==> src/rtl/data_memory_arbiter.sv <==
// Round-robin arbiter sharing one synchronous data memory between the core (port 0)
// and the comms network interface (port 1), with locked bursts. Optional counters: DATA_MEMORY_ARBITER_STATS_EN.
module data_memory_arbiter #(
    parameter int ADDR_W    = 16,
    parameter int DATA_W    = 16,
    parameter int MAX_BURST = 8
) (
    input  logic              clk,
    input  logic              rst,
    input  logic              core_req,
    input  logic              core_we,
    input  logic              core_lock,
    input  logic [ADDR_W-1:0] core_addr,
    input  logic [DATA_W-1:0] core_wdata,
    output logic              core_gnt,
    output logic              core_rvalid,
    output logic [DATA_W-1:0] core_rdata,
    input  logic              comms_req,
    input  logic              comms_we,
    input  logic              comms_lock,
    input  logic [ADDR_W-1:0] comms_addr,
    input  logic [DATA_W-1:0] comms_wdata,
    output logic              comms_gnt,
    output logic              comms_rvalid,
    output logic [DATA_W-1:0] comms_rdata,
    output logic [ADDR_W-1:0] mem_address_rw,
    output logic [DATA_W-1:0] mem_data_in,
    output logic              mem_write_enable,
    input  logic [DATA_W-1:0] mem_data_out
`ifdef DATA_MEMORY_ARBITER_STATS_EN
    ,
    output logic [15:0]       conflict_count,
    output logic [15:0]       core_grant_count,
    output logic [15:0]       comms_grant_count
`endif
);

    localparam int CNT_W = $clog2(MAX_BURST + 1);
    localparam logic [CNT_W-1:0] MAX_CNT = CNT_W'(MAX_BURST);

    typedef enum logic [1:0] {
        IDLE,
        LOCK_CORE,
        LOCK_COMMS
    } state_e;

    typedef enum logic {
        PORT_CORE,
        PORT_COMMS
    } port_e;

    state_e           state, state_next;
    port_e            rr_ptr, rr_next;
    logic [CNT_W-1:0] burst_cnt, cnt_next, cnt_inc;
    logic             core_xfer, comms_xfer;

    assign core_xfer  = core_req && core_gnt;
    assign comms_xfer = comms_req && comms_gnt;
    assign cnt_inc    = burst_cnt + CNT_W'(1);

    always_ff @(posedge clk) begin
        if (rst) begin
            state        <= IDLE;
            rr_ptr       <= PORT_CORE;
            burst_cnt    <= '0;
            core_rvalid  <= 1'b0;
            comms_rvalid <= 1'b0;
        end else begin
            state        <= state_next;
            rr_ptr       <= rr_next;
            burst_cnt    <= cnt_next;
            core_rvalid  <= core_xfer && !core_we;
            comms_rvalid <= comms_xfer && !comms_we;
        end
    end

    always_comb begin
        state_next = state;
        rr_next    = rr_ptr;
        cnt_next   = burst_cnt;
        case (state)
            IDLE: begin
                if (core_xfer) begin
                    rr_next = PORT_COMMS;
                    if (core_lock) begin
                        state_next = LOCK_CORE;
                        cnt_next   = CNT_W'(1);
                    end
                end else if (comms_xfer) begin
                    rr_next = PORT_CORE;
                    if (comms_lock) begin
                        state_next = LOCK_COMMS;
                        cnt_next   = CNT_W'(1);
                    end
                end
            end
            LOCK_CORE: begin
                if (core_xfer) begin
                    cnt_next = cnt_inc;
                    // Release hands priority to the other port, also on forced release.
                    if (!core_lock || cnt_inc == MAX_CNT) begin
                        state_next = IDLE;
                        cnt_next   = '0;
                        rr_next    = PORT_COMMS;
                    end
                end
            end
            LOCK_COMMS: begin
                if (comms_xfer) begin
                    cnt_next = cnt_inc;
                    if (!comms_lock || cnt_inc == MAX_CNT) begin
                        state_next = IDLE;
                        cnt_next   = '0;
                        rr_next    = PORT_CORE;
                    end
                end
            end
            default: begin
                state_next = IDLE;
                cnt_next   = '0;
            end
        endcase
    end

    always_comb begin
        core_gnt  = 1'b0;
        comms_gnt = 1'b0;
        if (!rst) begin
            case (state)
                IDLE: begin
                    core_gnt  = core_req && (!comms_req || rr_ptr == PORT_CORE);
                    comms_gnt = comms_req && (!core_req || rr_ptr == PORT_COMMS);
                end
                LOCK_CORE:  core_gnt  = core_req;
                LOCK_COMMS: comms_gnt = comms_req;
                default: begin
                    core_gnt  = 1'b0;
                    comms_gnt = 1'b0;
                end
            endcase
        end
        if (comms_gnt) begin
            mem_address_rw = comms_addr;
            mem_data_in    = comms_wdata;
        end else begin
            mem_address_rw = core_addr;
            mem_data_in    = core_wdata;
        end
        mem_write_enable = (core_gnt && core_we) || (comms_gnt && comms_we);
    end

    assign core_rdata  = mem_data_out;
    assign comms_rdata = mem_data_out;

`ifdef DATA_MEMORY_ARBITER_STATS_EN
    always_ff @(posedge clk) begin
        if (rst) begin
            conflict_count    <= '0;
            core_grant_count  <= '0;
            comms_grant_count <= '0;
        end else begin
            if (core_req && comms_req && (core_gnt != comms_gnt) && conflict_count != '1)
                conflict_count <= conflict_count + 16'd1;
            if (core_xfer && core_grant_count != '1)
                core_grant_count <= core_grant_count + 16'd1;
            if (comms_xfer && comms_grant_count != '1)
                comms_grant_count <= comms_grant_count + 16'd1;
        end
    end
`endif

endmodule

==> config.mk <==
export PLATFORM = ihp-sg13g2
export DESIGN_NAME = data_memory_arbiter
export DESIGN_NICKNAME = d
export VERILOG_FILES = /design/src/rtl/data_memory_arbiter.sv
export SDC_FILE = /design/constraint.sdc
export NUM_CORES = 1
export LEC_CHECK = 0
export BUFFER_PORTS_ARGS = -buffer_cell sg13g2_buf_4
export CAP_MARGIN = 20
export CORE_MARGIN = 25
export CORE_UTILIZATION = 32
export CTS_CLUSTER_DIAMETER = 50
export DETAILED_ROUTE_END_ITERATION = 7
export PLACE_DENSITY = 0.79
export RECOVER_POWER = 25
export SETUP_SLACK_MARGIN = 0.5
export SLEW_MARGIN = 20
export SYNTH_ARGS = -nofsm -noshare
export SYNTH_HDL_FRONTEND = slang
export SYNTH_SLANG_ARGS = --single-unit
==> constraint.sdc <==
create_clock -name clk -period 1.7 [get_ports clk]
set_input_delay 0.51 -clock clk [delete_from_list [all_inputs] [get_ports clk]]
set_output_delay 0.51 -clock clk [all_outputs]
set_load 0.05 [all_outputs]
==> summary.txt, run 1 <==
Synth
  • Largest cells by area after synthesis: mux2_1 (31%), dfrbpq_1 (22%), buf_1 (12%)
  • Biggest area consumer among synthesized cells: mux2_1
  • Mapped Cells: 143
  • Cell with the most instances after synthesis: mux2_1
  • Synthesized area per cell: 13.7 sq um
  • Synthesis-stage register bit count: 9
  • Commonest cells post-synth: mux2_1 (34), buf_1 (32), dfrbpq_1 (9)
  • Post-synthesis sequential area ratio: 0.224
  • Main synth FF type: dfrbpq_1
  • Synth top area share: 0.314
  • Yosys warns: 1
  • Post-synthesis instance area: 1960 sq um
  • Cell variety after synth: 25

Detailed routing
  • Metal4 Wirelength: 508 um
  • DRT Metal2 WL: 4820 um
  • Drt first pass iters: 4
  • 1st-iter DRT viols: 63
  • DRC viols: 0
  • Final WL: 9050 um
  • Antenna-violating nets left: 0
  • Metal3 wire len: 3720 um
  • Detailed-route via count: 1375
  • Wire per inst: 33.3 um
  • Routed vias/inst: 5.06

CTS
  • Cts bufs inserted: 3
  • Level count of the clock H-tree: 1
  • CTS tree: built
  • CTS max path bufs: 2
  • Worst-Skew Late Latency: 160 ps
  • Clock slew at reported path FFs: 40 ps
  • Root buffer cell: buf_4
  • CTS Sinks: 9

Pwr
  • Leakage power: 0.157 uW
  • Peak supply drop: 5360 uV
  • Final Power: 1570 uW
  • Pwr dens: 345 nW/um^2

Timing
  • Crit share post-route: 1.17
  • RSZ-0062 raised after global routing: yes
  • Hold Vio Cnt, Final: 0
  • Clk_skew: 0.318 ps
  • Post-route setup slack: -287 ps
  • Rel. slew slack: 0.903
  • Slew Limit Fails: 0
  • Worst-Margin Slew: 244 ps
  • Fmax: 0.503 GHz
  • Min Clock Period, post-route: 1990 ps
  • Max-fanout violation count: 0
  • TNS Setup: -7290 ps
  • Final setup fails: 35

Layout
  • Ant diodes: 0
  • Nets: 361
  • Share of layout cells above drive strength 1: 0.662
  • Layout area overhead: 132%

Floorplan
  • Top Ports: 157
  • Die area: 16500 sq um
  • Core box area: 5880 sq um
  • Die width: 128 um
  • Die Y: 128 um
  • Tapcells: 0
  • Row cnt: 20
  • Initial Utilization: 0.334

Global route
  • Vias in the first global route: 1422
  • GRT Total Usage: 0.0694
  • First-pass GRT wire length: 11900 um
  • Initial antenna violation count: 0
  • Largest net degree at the start of global routing: 9
  • Gr ovfl total: 0

Critical path
  • CP Max Fanout: 2
  • Worst Setup SP: comms_req
  • Critical Path Start Type: primary input
  • Critical path required time: 1750 ps
  • Critical R2R Launch: state[0]$_SDFFE_PP0P_
  • Crit path kind: in -> reg
  • Crit end category: flop
  • Critical Path AT: 2040 ps

Worst hold path
  • Hold Path Class: reg -> reg
  • Min-delay src: burst_cnt[3]$_SDFFE_PP0P_

Run
  • # Max-Cap Violations: 0

Outcome
  • Failing checks: negative setup slack
  • Status: complete, but fails checks

Placed design
  • Final HPWL DP: 6610 um
  • RePlAce Congestion: 0.634
  • Input/output buffers: 108
-- path summary, 6_finish.rpt --
check,slack [ps],cells past startpoint,end
min reg2reg,290,1,burst_cnt[3]$_SDFFE_PP0P_
max reg2reg,-120,21,rr_ptr$_SDFFE_PP0P_
max,-290,22,rr_ptr$_SDFFE_PP0P_
min,290,1,burst_cnt[3]$_SDFFE_PP0P_
-- routing by layer --
metal | vias to the layer above | part of all wire | GRT usage
Metal5 | - | 0.00033 | 0
Metal4 | 2 | 0.056 | 0.00692
Metal3 | 65 | 0.41 | 0.101
Metal2 | 590 | 0.53 | 0.180
Metal1 | 718 | - | -
-- state kept, by name, indices dropped and copies added, names as in the netlist --
name and flops:
burst_cnt 4, comms_rvalid 1, core_rvalid 1, rr_ptr 1
state 2
-- placed cells by master, fill, tap and decap left out, drive strengths merged, types with 4 or more instances in the layout --
master  synthesis  final
nand3b          4      4
inv             4      5
mux2           34     34
nor2b           6      6
a21o            4      4
buf            38    158
nand3           4      4
nand2b          5      5
dfrbpq          9      9
tiehi           1      9
nor3            6      6
nand2           6      6
nor2            6      6
-- metrics by stage --
| step | setup slack, ps | hold WS (ps) | std cells | instance area [sq um] | utilization |
|---|---|---|---|---|---|
| 6_report | -287 | 293 | 272 | 4560 | 0.776 |
| 5_1_grt | -367 | 305 | 272 | 4560 | 0.776 |
| 4_1_cts | -136 | 294 | 269 | 4350 | 0.740 |
| 3_5_place_dp | -159 | 282 | 244 | 3650 | 0.620 |
| 3_3_place_gp | -146 | 275 | 244 | 3650 | 0.620 |
| 2_1_floorplan | 5.95 | 266 | 151 | 2230 | - |
-- final cells by class --
class,count,area [sq um]
inverter,4,29.0
tie,9,65.3
multi-input combinational,91,1260
sequential,9,441
timing repair buffer,155,2710
clock inverter,1,5.44
fill,206,1320
clock buffer,3,43.5
-- what timing repair did --
action / CTS / global route
pin swaps: 8 / 7
gates resized for setup: 54 / 26
hold buffers: 0 / 0
setup buffers: 21 / 3
endpoints found under the hold margin: 0 / 0
setup endpoints to repair: 42 / 42
-- worst max-delay path, cell delays in order --
cell and delay [ps]:
buf_16 50, nand2b_1 80, nor2_2 70, buf_1 70
buf_1 60, buf_1 70, buf_1 60, buf_2 70
buf_2 70, buf_2 60, buf_2 60, buf_2 70
buf_8 70, buf_8 60, buf_2 60, buf_2 70
buf_2 70, buf_1 70, buf_1 90, nand3_1 80
a22oi_1 120, nor3_1 70
-- kinds of logic after synthesis --
kind of cell | after synthesis | synth area share
flops | 9 | 0.224
compound gates | 12 | 0.0674
buf+inv | 42 | 0.175
other cells | 1 | 0.00369
simple gates | 45 | 0.215
mux | 34 | 0.314
-- report_power, final --
group	switching, uW	internal [uW]	total [uW]
sequential	29.3	335	364
clock	48.0	66.4	114
combinational	460	635	1100
No activity file was read; power rests on OpenSTA's default activity.
==> inputs of run 2 (changes only) <==
clock period = 1.8 ns   (was 1.7 ns; I/O delays follow)
==> summary.txt, run 2 (synthesized netlist as in run 1, its figures left out) <==
Timing
  • Clk_skew: 2.78 ps
  • TNS Setup: -4590 ps
  • Hold Vio Cnt, Final: 0
  • Max-fanout violation count: 0
  • Final setup fails: 39
  • Fmax: 0.494 GHz
  • Post-route setup slack: -222 ps
  • RSZ-0062 raised after global routing: yes
  • Crit share post-route: 1.12
  • Rel. slew slack: 0.899
  • Min Clock Period, post-route: 2020 ps
  • Worst-Margin Slew: 253 ps
  • Slew Limit Fails: 0

CTS
  • Root buffer cell: buf_4
  • Cts bufs inserted: 3
  • CTS tree: built
  • Clock slew at reported path FFs: 40 ps
  • Worst-Skew Late Latency: 170 ps
  • Level count of the clock H-tree: 1
  • CTS Sinks: 9
  • CTS max path bufs: 2

Detailed routing
  • Metal4 Wirelength: 325 um
  • Top sig layer: Metal4
  • Metal3 wire len: 3710 um
  • Antenna-violating nets left: 0
  • Detailed-route via count: 1342
  • DRC viols: 0
  • Routed vias/inst: 5.10
  • Wire per inst: 33.2 um
  • Drt first pass iters: 4
  • Final WL: 8740 um
  • 1st-iter DRT viols: 108
  • DRT Metal2 WL: 4700 um

Run
  • # Max-Cap Violations: 0

Floorplan
  • Die area: 16500 sq um
  • Die Y: 128 um
  • Tapcells: 0
  • Die width: 128 um
  • Row cnt: 20
  • Core box area: 5880 sq um
  • Initial Utilization: 0.334
  • Top Ports: 157

Global route
  • Initial antenna violation count: 0
  • Vias in the first global route: 1351
  • First-pass GRT wire length: 11300 um
  • Largest net degree at the start of global routing: 9
  • Gr ovfl total: 0
  • GRT Total Usage: 0.0667

Pwr
  • Leakage power: 0.164 uW
  • Sequential share of power: 0.243
  • Pwr dens: 327 nW/um^2
  • Switching share of power: 0.344
  • Clock power share: 0.076
  • Combinational share of power: 0.680
  • Internal power: 925 uW
  • Net Switching: 485 uW
  • Peak supply drop: 3320 uV

Critical path
  • CP Max Fanout: 3
  • Crit path kind: in -> reg
  • Critical Path AT: 2070 ps
  • Critical path required time: 1850 ps
  • Crit end category: flop
  • Critical Path Start Type: primary input

Outcome
  • Failing checks: negative setup slack
  • Status: complete, but fails checks

Layout
  • Share of layout cells above drive strength 1: 0.620
  • Ant diodes: 0
  • Most common cell after layout, fill and taps aside: buf_4
  • Largest register FFs: 4
  • Largest regs: burst_cnt (4), state (2)
  • Most frequent cells in the layout: buf_4 (73), buf_8 (41), mux2_2 (32)
  • Layout area overhead: 119%
  • Nets: 352
  • Biggest register: burst_cnt

Worst hold path
  • Hold Path Class: reg -> reg

Placed design
  • Input/output buffers: 108
  • Final HPWL DP: 7010 um
  • RePlAce Congestion: 0.634
  • DP Worst Slack: -130 ps
run 2: changes by cell type in the layout (fill, tap and decap cells not counted), moves of 2 or more:
| cell | delta |
|---|---|
| buf_16 | -2 |
| buf_2 | -7 |
| buf_1 | +6 |
| buf_8 | -5 |
run 2: worst max-delay path: stages:
cell and delay, ps:
buf_16 50, nand2b_2 60, buf_1 70, buf_1 60, buf_1 70, buf_1 70, buf_1 70, buf_1 60
buf_1 70, buf_1 80, buf_2 80, buf_1 60, buf_1 60, a21o_1 130, a221oi_1 190, buf_2 140
nand3_1 100, and3_1 100
run 2: timing repair:
item	in CTS	in global routing
setup endpoints to repair	41	41
pin swaps	7	6
gates resized for setup	34	28
hold buffers	0	0
setup buffers	18	2
run 2: through the flow:
stage,hold slack [ps],cell area (sq um),std cells,power (uW),utilization
3_3_place_gp,275,3550,239,1080,0.604
2_1_floorplan,266,2180,151,930,-
5_1_grt,306,4310,263,1470,0.732
4_1_cts,295,4050,261,1320,0.690
6_report,291,4310,263,1410,0.732
3_5_place_dp,283,3550,239,1090,0.604
run 2: power by group through the flow:
| stage | combinational, uW | sequential (uW) | clock, uW |
|---|---|---|---|
| finish | 959 | 343 | 108 |
| global route | 1010 | 346 | 120 |
| CTS | 868 | 343 | 112 |
| detailed placement | 745 | 345 | 0 |
| global placement | 736 | 344 | 0 |
| floorplan | 588 | 342 | 0 |
run 2: worst paths after layout:
kind | start | end | slack, ps | cells past startpoint
setup / recovery | comms_req | burst_cnt[3]$_SDFFE_PP0P_ | -220 | 18
hold / removal | burst_cnt[3]$_SDFFE_PP0P_ | burst_cnt[3]$_SDFFE_PP0P_ | 290 | 1
setup reg to reg | state[0]$_SDFFE_PP0P_ | burst_cnt[3]$_SDFFE_PP0P_ | -110 | 17
hold reg to reg | burst_cnt[3]$_SDFFE_PP0P_ | burst_cnt[3]$_SDFFE_PP0P_ | 290 | 1
run 2: cell type report:
cell class	count	area, sq um
Clock buffer	3	43.5
Clock inverter	1	5.44
Fill cell	233	1570
Inverter	4	29.0
Multi-Input combinational cell	91	1250
Sequential cell	9	441
Tie cell	9	65.3
Timing Repair Buffer	146	2470
run 2: per-layer routing:
layer,vias up,track usage
Metal5,-,0
Metal4,0,0.00288
Metal3,51,0.101
Metal2,590,0.171
Metal1,701,-
==> inputs of run 3 (changes only) <==
CORE_UTILIZATION = 28   (was 32)
PLACE_DENSITY = 0.7   (was 0.79)
==> summary.txt, run 3 (synthesized netlist as in run 1, its figures left out) <==
Detailed routing
  • Wire per inst: 29.5 um
  • Antenna-violating nets left: 0
  • Routed vias/inst: 5.00
  • Final WL: 8770 um
  • 1st-iter DRT viols: 78
  • Drt first pass iters: 4
  • Detailed-route via count: 1484
  • DRC viols: 0

Worst hold path
  • Hold EP: burst_cnt[3]$_SDFFE_PP0P_
  • Hold Path Class: reg -> reg
  • Hold Crit Depth: 1
  • Min-delay src: burst_cnt[3]$_SDFFE_PP0P_

Timing
  • Final setup fails: 34
  • Slew Limit Fails: 0
  • TNS Setup: -3540 ps
  • Hold Vio Cnt, Final: 0
  • Post-route setup slack: -295 ps
  • Min Clock Period, post-route: 2090 ps
  • RSZ-0062 raised after global routing: yes
  • Crit share post-route: 1.16
  • Max-fanout violation count: 0
  • Worst-Margin Slew: 238 ps
  • Clk_skew: 1.24 ps
  • Rel. slew slack: 0.905
  • Fmax: 0.477 GHz

Outcome
  • Status: complete, but fails checks
  • Failing checks: negative setup slack

Critical path
  • Sequence of cells on the critical path: buf_16 -> nand2b_2 -> nor2_2 -> buf_1 -> buf_2 -> buf_1 -> buf_1 -> buf_1 -> buf_1 -> buf_1 -> buf_1 -> buf_1 -> buf_1 -> buf_1 -> buf_1 -> buf_1 -> buf_1 -> buf_1 -> buf_1 -> buf_1 -> nand3_1 -> a22oi_1 -> nor3_2
  • Worst path slowest cell: a22oi_1
  • Most used cell along the critical path: buf_1
  • Critical R2R Launch: state[0]$_SDFFE_PP0P_
  • CP Max Fanout: 2
  • Crit path kind: in -> reg
  • CP delay by family, top: buffers and inverters
  • Critical path required time: 1850 ps
  • Critical Path AT: 2140 ps
  • Worst reg-to-reg path cell count: 22
  • Max stage delay on crit path: 150 ps
  • WP buf/inv: 18
  • Crit end category: flop
  • Critical Path Start Type: primary input
  • R2r endpoint: rr_ptr$_SDFFE_PP0P_
  • Reg2Reg Setup Slack: -180 ps

Pwr
  • Net Switching: 509 uW
  • Pwr dens: 321 nW/um^2
  • Combinational share of power: 0.692
  • Internal power: 969 uW
  • Peak supply drop: 3160 uV
  • Sequential share of power: 0.233
  • Clock power share: 0.075
  • Switching share of power: 0.344
  • Leakage power: 0.193 uW

Layout
  • Most common cell after layout, fill and taps aside: buf_4
  • Largest register FFs: 4
  • Share of layout cells above drive strength 1: 0.556
  • Footprint of the multi-input gates: 1260 sq um
  • Register area: 441 sq um
  • Biggest register: burst_cnt
  • Layout area overhead: 134%
  • Largest regs: burst_cnt (4), state (2)
  • Ant diodes: 0
  • # fillers: 281
  • Nets: 386
  • Most frequent cells in the layout: buf_4 (72), buf_1 (60), buf_8 (39)
  • Core Util, Final: 0.698

Placed design
  • RePlAce Congestion: 0.610
  • Final HPWL DP: 6630 um
  • Input/output buffers: 108

Global route
  • GRT Total Usage: 0.0634
  • Largest net degree at the start of global routing: 9
  • Vias in the first global route: 1510
  • Global-route layer with the greatest usage: Metal2
  • Initial antenna violation count: 0
  • Metal3 Usage GRT: 0.0969
  • GR Layer Usage Metal2: 0.159
  • Gr ovfl total: 0
  • First-pass GRT wire length: 12000 um
  • Metal4 Resource Use GR: 0.00569

Floorplan
  • Row cnt: 21
  • Initial Utilization: 0.298
  • Die area: 17900 sq um
  • Top Ports: 157
  • Core box area: 6590 sq um
  • Die width: 134 um
  • Tapcells: 0
  • Die Y: 134 um

CTS
  • Cts bufs inserted: 3
  • Level count of the clock H-tree: 1
  • CTS max path bufs: 2
  • CTS Hold Bufs: 0
  • Clock slew at reported path FFs: 40 ps
  • CTS Sinks: 9
  • Worst-Skew Late Latency: 170 ps
  • CTS tree: built
  • Root buffer cell: buf_4

Run
  • # Max-Cap Violations: 0
## run 3: power by group through the flow
stage | clock network (uW) | registers [uW] | logic, uW
4_1_cts | 114 | 342 | 948
5_1_grt | 125 | 349 | 1080
2_1_floorplan | 0 | 342 | 588
3_3_place_gp | 0 | 345 | 751
6_report | 110 | 345 | 1020
3_5_place_dp | 0 | 344 | 756
## run 3: through the flow
step / std cells / total power [uW] / setup slack [ps] / instance area [sq um] / hold WS (ps)
6_report: 297 / 1480 / -295 / 4600 / 297
5_1_grt: 297 / 1550 / -395 / 4600 / 308
4_1_cts: 293 / 1400 / -94.8 / 4410 / 294
3_5_place_dp: 247 / 1100 / -130 / 3630 / 281
3_3_place_gp: 247 / 1100 / -112 / 3630 / 275
2_1_floorplan: 151 / 930 / 45.9 / 2180 / 266
## run 3: routing by layer
layer   wire, um  vias to the layer above
Metal1         -                      769
Metal2      4430                      656
Metal3      3900                       59
Metal4       431                        0
Metal5         0                        -
## run 3: area by class of cell
cell class | count | share of cell area
Tie cell | 9 | 0.0142
Inverter | 4 | 0.00631
Sequential cell | 9 | 0.0958
Clock inverter | 1 | 0.00118
Multi-Input combinational cell | 91 | 0.274
Clock buffer | 3 | 0.00946
Timing Repair Buffer | 180 | 0.599
## run 3: timing repair
item / CTS / global route
setup buffers: 42 / 4
endpoints found under the setup margin: 41 / 43
pin swaps: 9 / 6
cloned: 0 / 0
gates resized for setup: 47 / 14
## run 3: worst max-delay path by stage
stage	from	endpoint	depth (start not counted)
final	comms_req	rr_ptr$_SDFFE_PP0P_	23
after global routing	comms_req	rr_ptr$_SDFFE_PP0P_	23
after CTS	comms_req	mem_data_in[11]	8
after detailed placement	comms_req	mem_address_rw[9]	8
after global placement	comms_req	mem_address_rw[14]	8
after floorplan	comms_req	mem_address_rw[0]	6
